`src/rtl/pipeline_hazard_ctrl_if.sv`:
```
// Hazard-controller bus: hazard inputs from ID/EX/MEM, and the
// write/flush strobes and status it returns to the pipeline.
interface pipeline_hazard_ctrl_if #(
  parameter int CNT_W = 16
);
  logic [4:0]       id_rs;
  logic [4:0]       id_rt;
  logic             idex_mem_read;
  logic [4:0]       idex_rt;
  logic             exmem_branch;
  logic             exmem_zero;
  logic             exmem_mem_read;
  logic             exmem_mem_write;
  logic             mem_ready;
  logic             pc_write;
  logic             ifid_write;
  logic             idex_write;
  logic             exmem_write;
  logic             ifid_flush;
  logic             idex_flush;
  logic             exmem_flush;
  logic             memwb_flush;
  logic             mem_timeout;
  logic [7:0]       wait_count;
  logic [CNT_W-1:0] stall_count;

  // Pipeline datapath side
  modport master (
    output id_rs, id_rt, idex_mem_read, idex_rt, exmem_branch, exmem_zero,
           exmem_mem_read, exmem_mem_write, mem_ready,
    input  pc_write, ifid_write, idex_write, exmem_write, ifid_flush,
           idex_flush, exmem_flush, memwb_flush, mem_timeout, wait_count,
           stall_count
  );

  // Hazard controller side
  modport slave (
    input  id_rs, id_rt, idex_mem_read, idex_rt, exmem_branch, exmem_zero,
           exmem_mem_read, exmem_mem_write, mem_ready,
    output pc_write, ifid_write, idex_write, exmem_write, ifid_flush,
           idex_flush, exmem_flush, memwb_flush, mem_timeout, wait_count,
           stall_count
  );
endinterface

```
`src/rtl/pipeline_hazard_ctrl.sv`:
```
// Hazard and sequencing controller for the 5-stage MIPS pipeline.
// Handles load-use stalls, MEM-resolved branch flushes and multi-cycle
// data-memory waits with a timeout lock.
// Optional macro STALL_STATS_EN: when defined, stall_count counts cycles
// with pc_write=0 (saturating); otherwise it is tied to zero.
module pipeline_hazard_ctrl #(
  parameter int TIMEOUT_CYCLES = 15,
  parameter int CNT_W          = 16
) (
  input  logic                   clock,
  input  logic                   reset,
  pipeline_hazard_ctrl_if.slave  hz
);

  typedef enum logic [1:0] {RUN, MEM_WAIT, LOCK} state_e;

  state_e     state_q, state_d;
  logic [7:0] wait_count_q, wait_count_d;
  logic       mem_timeout_q, mem_timeout_d;

  logic mem_access, branch_taken, load_use, frozen;
  logic pc_write, ifid_write, idex_write, exmem_write;
  logic ifid_flush, idex_flush, exmem_flush, memwb_flush;

  assign mem_access   = hz.exmem_mem_read | hz.exmem_mem_write;
  assign branch_taken = hz.exmem_branch & hz.exmem_zero;
  assign load_use     = hz.idex_mem_read & (hz.idex_rt != 5'd0) &
                        ((hz.idex_rt == hz.id_rs) | (hz.idex_rt == hz.id_rt));
  // Memory freeze: a new unready access in RUN, or still waiting in MEM_WAIT
  assign frozen = ~hz.mem_ready &
                  (((state_q == RUN) & mem_access) | (state_q == MEM_WAIT));

  // Strobes: reset > lock > memory freeze > branch flush > load-use stall
  always_comb begin
    pc_write    = 1'b1;
    ifid_write  = 1'b1;
    idex_write  = 1'b1;
    exmem_write = 1'b1;
    ifid_flush  = 1'b0;
    idex_flush  = 1'b0;
    exmem_flush = 1'b0;
    memwb_flush = 1'b0;
    if (reset) begin
      {pc_write, ifid_write, idex_write, exmem_write} = 4'b0000;
      {ifid_flush, idex_flush, exmem_flush, memwb_flush} = 4'b1111;
    end else if (state_q == LOCK || frozen) begin
      {pc_write, ifid_write, idex_write, exmem_write} = 4'b0000;
      memwb_flush = 1'b1;
    end else if (branch_taken) begin
      // Dependent instruction in ID is squashed, so load-use is moot here
      ifid_flush  = 1'b1;
      idex_flush  = 1'b1;
      exmem_flush = 1'b1;
    end else if (load_use) begin
      pc_write   = 1'b0;
      ifid_write = 1'b0;
      idex_flush = 1'b1;
    end
  end

  // Next state: track memory wait length and trip into LOCK on timeout
  always_comb begin
    state_d       = state_q;
    wait_count_d  = wait_count_q;
    mem_timeout_d = mem_timeout_q;
    case (state_q)
      RUN: begin
        if (mem_access && !hz.mem_ready) begin
          state_d      = MEM_WAIT;
          wait_count_d = 8'd1;
        end
      end
      MEM_WAIT: begin
        if (hz.mem_ready) begin
          state_d      = RUN;
          wait_count_d = 8'd0;
        end else if (wait_count_q == 8'(TIMEOUT_CYCLES)) begin
          state_d       = LOCK;
          mem_timeout_d = 1'b1;
        end else begin
          wait_count_d = wait_count_q + 8'd1;
        end
      end
      default: ; // LOCK holds until reset
    endcase
  end

  // State, wait counter and sticky timeout registers
  always_ff @(posedge clock) begin
    if (reset) begin
      state_q       <= RUN;
      wait_count_q  <= 8'd0;
      mem_timeout_q <= 1'b0;
    end else begin
      state_q       <= state_d;
      wait_count_q  <= wait_count_d;
      mem_timeout_q <= mem_timeout_d;
    end
  end

`ifdef STALL_STATS_EN
  logic [CNT_W-1:0] stall_count_q, stall_count_d;

  // Saturating count of cycles where the PC is held
  always_comb begin
    stall_count_d = stall_count_q;
    if (!pc_write && stall_count_q != '1)
      stall_count_d = stall_count_q + 1'b1;
  end

  // Stall statistics register
  always_ff @(posedge clock) begin
    if (reset) stall_count_q <= '0;
    else       stall_count_q <= stall_count_d;
  end

  assign hz.stall_count = stall_count_q;
`else
  assign hz.stall_count = '0;
`endif

  assign hz.pc_write    = pc_write;
  assign hz.ifid_write  = ifid_write;
  assign hz.idex_write  = idex_write;
  assign hz.exmem_write = exmem_write;
  assign hz.ifid_flush  = ifid_flush;
  assign hz.idex_flush  = idex_flush;
  assign hz.exmem_flush = exmem_flush;
  assign hz.memwb_flush = memwb_flush;
  assign hz.mem_timeout = mem_timeout_q;
  assign hz.wait_count  = wait_count_q;

endmodule

```
`src/flat_wrapper.sv`:
```
// flat-port wrapper written by rule: the top's interface ports become plain ports
module pipeline_hazard_ctrl_flat 
#(
  parameter int TIMEOUT_CYCLES = 15,
  parameter int CNT_W          = 16
)
  (clock, reset, hz_id_rs, hz_id_rt, hz_idex_mem_read, hz_idex_rt, hz_exmem_branch, hz_exmem_zero, hz_exmem_mem_read, hz_exmem_mem_write, hz_mem_ready, hz_pc_write, hz_ifid_write, hz_idex_write, hz_exmem_write, hz_ifid_flush, hz_idex_flush, hz_exmem_flush, hz_memwb_flush, hz_mem_timeout, hz_wait_count, hz_stall_count);
  pipeline_hazard_ctrl_if #(.CNT_W(CNT_W)) hz_i ();
  input  logic clock;
  input  logic reset;
  input wire logic [$bits(hz_i.id_rs)-1:0] hz_id_rs;
  input wire logic [$bits(hz_i.id_rt)-1:0] hz_id_rt;
  input wire logic [$bits(hz_i.idex_mem_read)-1:0] hz_idex_mem_read;
  input wire logic [$bits(hz_i.idex_rt)-1:0] hz_idex_rt;
  input wire logic [$bits(hz_i.exmem_branch)-1:0] hz_exmem_branch;
  input wire logic [$bits(hz_i.exmem_zero)-1:0] hz_exmem_zero;
  input wire logic [$bits(hz_i.exmem_mem_read)-1:0] hz_exmem_mem_read;
  input wire logic [$bits(hz_i.exmem_mem_write)-1:0] hz_exmem_mem_write;
  input wire logic [$bits(hz_i.mem_ready)-1:0] hz_mem_ready;
  output wire logic [$bits(hz_i.pc_write)-1:0] hz_pc_write;
  output wire logic [$bits(hz_i.ifid_write)-1:0] hz_ifid_write;
  output wire logic [$bits(hz_i.idex_write)-1:0] hz_idex_write;
  output wire logic [$bits(hz_i.exmem_write)-1:0] hz_exmem_write;
  output wire logic [$bits(hz_i.ifid_flush)-1:0] hz_ifid_flush;
  output wire logic [$bits(hz_i.idex_flush)-1:0] hz_idex_flush;
  output wire logic [$bits(hz_i.exmem_flush)-1:0] hz_exmem_flush;
  output wire logic [$bits(hz_i.memwb_flush)-1:0] hz_memwb_flush;
  output wire logic [$bits(hz_i.mem_timeout)-1:0] hz_mem_timeout;
  output wire logic [$bits(hz_i.wait_count)-1:0] hz_wait_count;
  output wire logic [$bits(hz_i.stall_count)-1:0] hz_stall_count;
  assign hz_i.id_rs = hz_id_rs;
  assign hz_i.id_rt = hz_id_rt;
  assign hz_i.idex_mem_read = hz_idex_mem_read;
  assign hz_i.idex_rt = hz_idex_rt;
  assign hz_i.exmem_branch = hz_exmem_branch;
  assign hz_i.exmem_zero = hz_exmem_zero;
  assign hz_i.exmem_mem_read = hz_exmem_mem_read;
  assign hz_i.exmem_mem_write = hz_exmem_mem_write;
  assign hz_i.mem_ready = hz_mem_ready;
  assign hz_pc_write = hz_i.pc_write;
  assign hz_ifid_write = hz_i.ifid_write;
  assign hz_idex_write = hz_i.idex_write;
  assign hz_exmem_write = hz_i.exmem_write;
  assign hz_ifid_flush = hz_i.ifid_flush;
  assign hz_idex_flush = hz_i.idex_flush;
  assign hz_exmem_flush = hz_i.exmem_flush;
  assign hz_memwb_flush = hz_i.memwb_flush;
  assign hz_mem_timeout = hz_i.mem_timeout;
  assign hz_wait_count = hz_i.wait_count;
  assign hz_stall_count = hz_i.stall_count;
  pipeline_hazard_ctrl #(.TIMEOUT_CYCLES(TIMEOUT_CYCLES), .CNT_W(CNT_W)) u_core (.clock(clock), .reset(reset), .hz(hz_i));
endmodule
```
`config.mk`:
```
export PLATFORM = ihp-sg13g2
export DESIGN_NAME = pipeline_hazard_ctrl_flat
export DESIGN_NICKNAME = d
export VERILOG_FILES = /design/src/rtl/pipeline_hazard_ctrl_if.sv /design/src/rtl/pipeline_hazard_ctrl.sv /design/src/flat_wrapper.sv
export SDC_FILE = /design/constraint.sdc
export NUM_CORES = 1
export LEC_CHECK = 0
export ABC_AREA = 1
export ABC_CLOCK_PERIOD_IN_PS = 1800
export BUFFER_PORTS_ARGS = -buffer_cell sg13g2_buf_2
export CELL_PAD_IN_SITES_DETAIL_PLACEMENT = 1
export CELL_PAD_IN_SITES_GLOBAL_PLACEMENT = 1
export CORE_UTILIZATION = 30
export DETAILED_ROUTE_END_ITERATION = 7
export PLACE_DENSITY_LB_ADDON = 0.1
export SLEW_MARGIN = 10
export SYNTH_ARGS = -nofsm -noshare
export SYNTH_HDL_FRONTEND = slang
export SYNTH_SLANG_ARGS = --single-unit
```
`constraint.sdc`:
```
create_clock -name clock -period 1.8 [get_ports clock]
set_input_delay 0.09 -clock clock [delete_from_list [all_inputs] [get_ports clock]]
set_output_delay 0.09 -clock clock [all_outputs]
set_load 0.03 [all_outputs]
```
==> impl_metrics.prom <==
# TYPE chip_impl_metric gauge
chip_impl_info{name="outcome",value="finished clean"} 1
chip_impl_metric{name="post_cts.repair.setup_buffers",unit=""} 0
chip_impl_metric{name="critPathArrivalTime",unit="ns"} 1.32
chip_impl_metric{name="timing.critical_path.fanout_max",unit=""} 8
chip_impl_metric{name="place_congestion",unit=""} 0.524
chip_impl_metric{name="yosysUniqueCellTypes",unit=""} 22
chip_impl_metric{name="number_of_antenna_violations_at_the_first_check_in_global_routing",unit=""} 0
chip_impl_metric{name="start_util",unit=""} 0.317
chip_impl_metric{name="grt_usage",unit=""} 0.0502
chip_impl_metric{name="clock.fmax",unit="GHz"} 0.792
chip_impl_metric{name="detail_route.drc_violations",unit=""} 0
chip_impl_metric{name="floorplan.core_area",unit="um^2"} 5380
chip_impl_metric{name="first_global_vias",unit=""} 1088
chip_impl_metric{name="worst_hold_slack",unit="ns"} 0.191
chip_impl_info{name="family_of_cells_with_the_greatest_summed_delay_on_the_critical_path",value="simple AND/OR/NAND/NOR gates"} 1
chip_impl_metric{name="num_antenna_cells",unit=""} 0
chip_impl_metric{name="critical_path_buf_inv_count",unit=""} 4
chip_impl_metric{name="vias",unit=""} 957
chip_impl_metric{name="cp_max_stage_delay",unit="ns"} 0.24
chip_impl_metric{name="yosysWarningCount",unit=""} 1
chip_impl_metric{name="totalWireLength",unit="um"} 4240
chip_impl_metric{name="pre_cts_slack",unit="ns"} 0.547
chip_impl_info{name="unrepaired_setup_endpoints_after_global_routing",value="no"} 1
chip_impl_metric{name="maxCapViolCount",unit=""} 0
chip_impl_metric{name="actual_transition_at_the_worst_max_transition_pin",unit="ns"} 0.195
chip_impl_metric{name="area.sequential",unit="um^2"} 539
chip_impl_metric{name="timing_hold_violations_final",unit=""} 0
chip_impl_metric{name="clock_sinks",unit=""} 11
chip_impl_metric{name="postRouteAntennaNets",unit=""} 0
chip_impl_metric{name="p_per_area",unit="nW/um^2"} 279
chip_impl_metric{name="fanout_violations",unit=""} 0
chip_impl_metric{name="cts-htree-levels",unit=""} 1
chip_impl_metric{name="maximum_clock_path_buffer_count",unit=""} 2
chip_impl_metric{name="syn_avg_cell_area",unit="um^2"} 11.5
chip_impl_metric{name="final_critical_path_setup_slack",unit="ns"} 0.537
chip_impl_metric{name="tapcell.inserted",unit=""} 0
chip_impl_info{name="timing.critical_path.to_type",value="register"} 1
chip_impl_info{name="clock-root-buffer",value="sg13g2_buf_4"} 1
chip_impl_metric{name="wire_length_of_the_first_global_routing_pass",unit="um"} 6800
chip_impl_metric{name="final.min_clock_period",unit="ns"} 1.26
chip_impl_metric{name="die_width",unit="um"} 110
chip_impl_info{name="cp_slowest_cell",value="sg13g2_dfrbpq_1"} 1
chip_impl_metric{name="totalPowerFinal",unit="mW"} 0.603
chip_impl_metric{name="die_area",unit="um^2"} 12200
chip_impl_metric{name="worstSkewPairLatency",unit="ns"} 0.17
chip_impl_metric{name="p_leak",unit="nW"} 189
chip_impl_metric{name="finalCritPeriodShare",unit=""} 0.702
chip_impl_metric{name="grt_start_max_net_pins",unit=""} 9
chip_impl_metric{name="slew_violations",unit=""} 0
chip_impl_metric{name="mappedNetlistArea",unit="um^2"} 1700
chip_impl_metric{name="post_dp_hpwl",unit="um"} 3700
chip_impl_metric{name="setup_viol_count_final",unit=""} 0
chip_impl_metric{name="areaGrowthSynthToFinish",unit="%"} 26.6
chip_impl_metric{name="nets",unit=""} 222
chip_impl_metric{name="fp.dieH",unit="um"} 110
chip_impl_metric{name="placedCellCount",unit=""} 194
chip_impl_metric{name="number_of_top_level_pins",unit=""} 56
chip_impl_info{name="criticalPathCategory",value="reg -> reg"} 1
chip_impl_metric{name="detailedRoute.firstIterationViolations",unit=""} 27
chip_impl_metric{name="clkTransAtPathRegs",unit="ns"} 0.04
chip_impl_info{name="worst_setup_path_start_kind",value="register"} 1
chip_impl_info{name="cp_cell_sequence",value="inv_4 -> nor2_2 -> inv_2 -> nor2_2 -> nand3_1 -> nand2_2 -> buf_1 -> inv_4 -> nor2_1 -> nor3_2"} 1
chip_impl_metric{name="required",unit="ns"} 1.85
chip_impl_metric{name="final.setup_skew",unit="ns"} 0.00262
chip_impl_metric{name="yosysSeqAreaShare",unit=""} 0.316
chip_impl_info{name="cts_tree",value="done"} 1
chip_impl_metric{name="multi_input_comb_area",unit="um^2"} 911
chip_impl_metric{name="detail_route.vias_per_cell",unit=""} 4.83
chip_impl_metric{name="worst-r2r-setup-slack",unit="ns"} 0.54
chip_impl_metric{name="cts-resized-gates",unit=""} 0
chip_impl_metric{name="nFillCells",unit=""} 431
chip_impl_metric{name="tritoncts.num_buffers",unit=""} 3
chip_impl_metric{name="synth_seq_cells",unit=""} 11
chip_impl_metric{name="post_layout_nonfiller_instances",unit=""} 198
chip_impl_metric{name="worst_slew_margin_rel",unit=""} 0.922
chip_impl_metric{name="peakVddDrop",unit="uV"} 1120
chip_impl_metric{name="ctsHoldBuffers",unit=""} 0
chip_impl_metric{name="post_route_cells_drive_above_1_share",unit=""} 0.263
chip_impl_metric{name="grt_remaining_overflow",unit=""} 0
chip_impl_metric{name="detailedRoute.firstPassIterationCount",unit=""} 4
chip_impl_metric{name="drt-wirelength-per-cell",unit="um"} 21.4
chip_impl_metric{name="fin_setup_tns",unit="ns"} 0
chip_impl_metric{name="rows",unit=""} 19
chip_impl_info{name="hold_path.class",value="in -> reg"} 1
chip_impl_metric{name="io_buffers",unit=""} 39
chip_impl_metric{name="syn_inst",unit=""} 148
==> sequential cells by signal (all words and copies together), names as in the netlist <==
name                   count
u_core.hz.wait_count       8
u_core.hz.mem_timeout      1
u_core.state_q             2
==> placed cells by master (no fill, tap or decap) <==
| cell | instances |
|---|---|
| sg13g2_buf_2 | 39 |
| sg13g2_nand2_1 | 22 |
| sg13g2_nor2_1 | 21 |
| sg13g2_tielo | 16 |
| sg13g2_a21oi_1 | 14 |
| sg13g2_inv_1 | 13 |
| sg13g2_dfrbpq_1 | 11 |
| sg13g2_tiehi | 11 |
| sg13g2_xnor2_1 | 8 |
| sg13g2_o21ai_1 | 6 |
| sg13g2_nand3_1 | 6 |
| sg13g2_nand2b_1 | 5 |
| sg13g2_nor2_2 | 4 |
| sg13g2_nor2b_1 | 4 |
| sg13g2_buf_4 | 3 |
| sg13g2_inv_4 | 2 |
| sg13g2_xor2_1 | 2 |
| sg13g2_nand3b_1 | 2 |
| sg13g2_nor3_1 | 2 |
| sg13g2_nand2_2 | 2 |
| sg13g2_buf_1 | 2 |
| sg13g2_inv_2 | 1 |
| sg13g2_nor4_1 | 1 |
| sg13g2_nor3_2 | 1 |
==> where the power goes <==
group / internal, mW / switching [mW]
Sequential: 0.336 / 0.00465
Clock: 0.0630 / 0.0570
Combinational: 0.0483 / 0.0936
==> tightest hold or removal path, stage by stage <==
cell	delay (ns)
sg13g2_buf_2	0.07
sg13g2_inv_1	0.05
sg13g2_a21oi_1	0.08
sg13g2_nor3_1	0.04
==> cells in the mapped netlist, drive strengths merged <==
cell type,count,area share
a21oi,14,0.075
buf,20,0.085
dfrbpq,11,0.32
inv,15,0.055
nand2,24,0.11
nand2b,5,0.027
nand3,6,0.032
nand3b,2,0.015
nor2,25,0.12
nor2b,4,0.021
nor3,3,0.020
nor4,1,0.0064
o21ai,6,0.032
tiehi,1,0.0043
tielo,1,0.0043
xnor2,8,0.068
xor2,2,0.017
==> layout make-up <==
type                       count  area share
clock inverter                 1     0.00252
sequential                    11       0.250
clock buffer                   3      0.0202
tie                           27      0.0908
multi-input combinational    100       0.422
timing repair buffer          41       0.171
inverter                      15      0.0437
==> path summary, 6_finish.rpt <==
check / cells after the start / to / from
setup / recovery: 10 / u_core.hz.wait_count[0] / u_core.state_q[0]
hold / removal: 4 / u_core.state_q[0] / hz_mem_ready
setup reg to reg: 10 / u_core.hz.wait_count[0] / u_core.state_q[0]
hold reg to reg: 2 / u_core.hz.mem_timeout / u_core.hz.mem_timeout
==> cell families after synthesis <==
kind of cell / Yosys count / synth area share
compound gates: 20 / 0.106
xor+xnor: 10 / 0.0852
buf+inv: 35 / 0.141
flops: 11 / 0.316
other cells: 2 / 0.00852
simple gates: 70 / 0.343
==> metal layers <==
| metal | up-vias | wire (um) | global-route usage |
|---|---|---|---|
| Metal1 | 527 | - | - |
| Metal5 | - | 0 | 0 |
| Metal2 | 414 | 2410 | 0.135 |
| Metal4 | 0 | 69 | 0.00119 |
| Metal3 | 16 | 1760 | 0.0734 |
==> through the flow <==
stage	area, um^2	util
3_3_place_gp	2110	0.392
4_1_cts	2160	0.401
2_1_floorplan	1890	-
5_1_grt	2160	0.401
6_report	2160	0.401
3_5_place_dp	2110	0.392
Power figures use the tool's default switching activity.
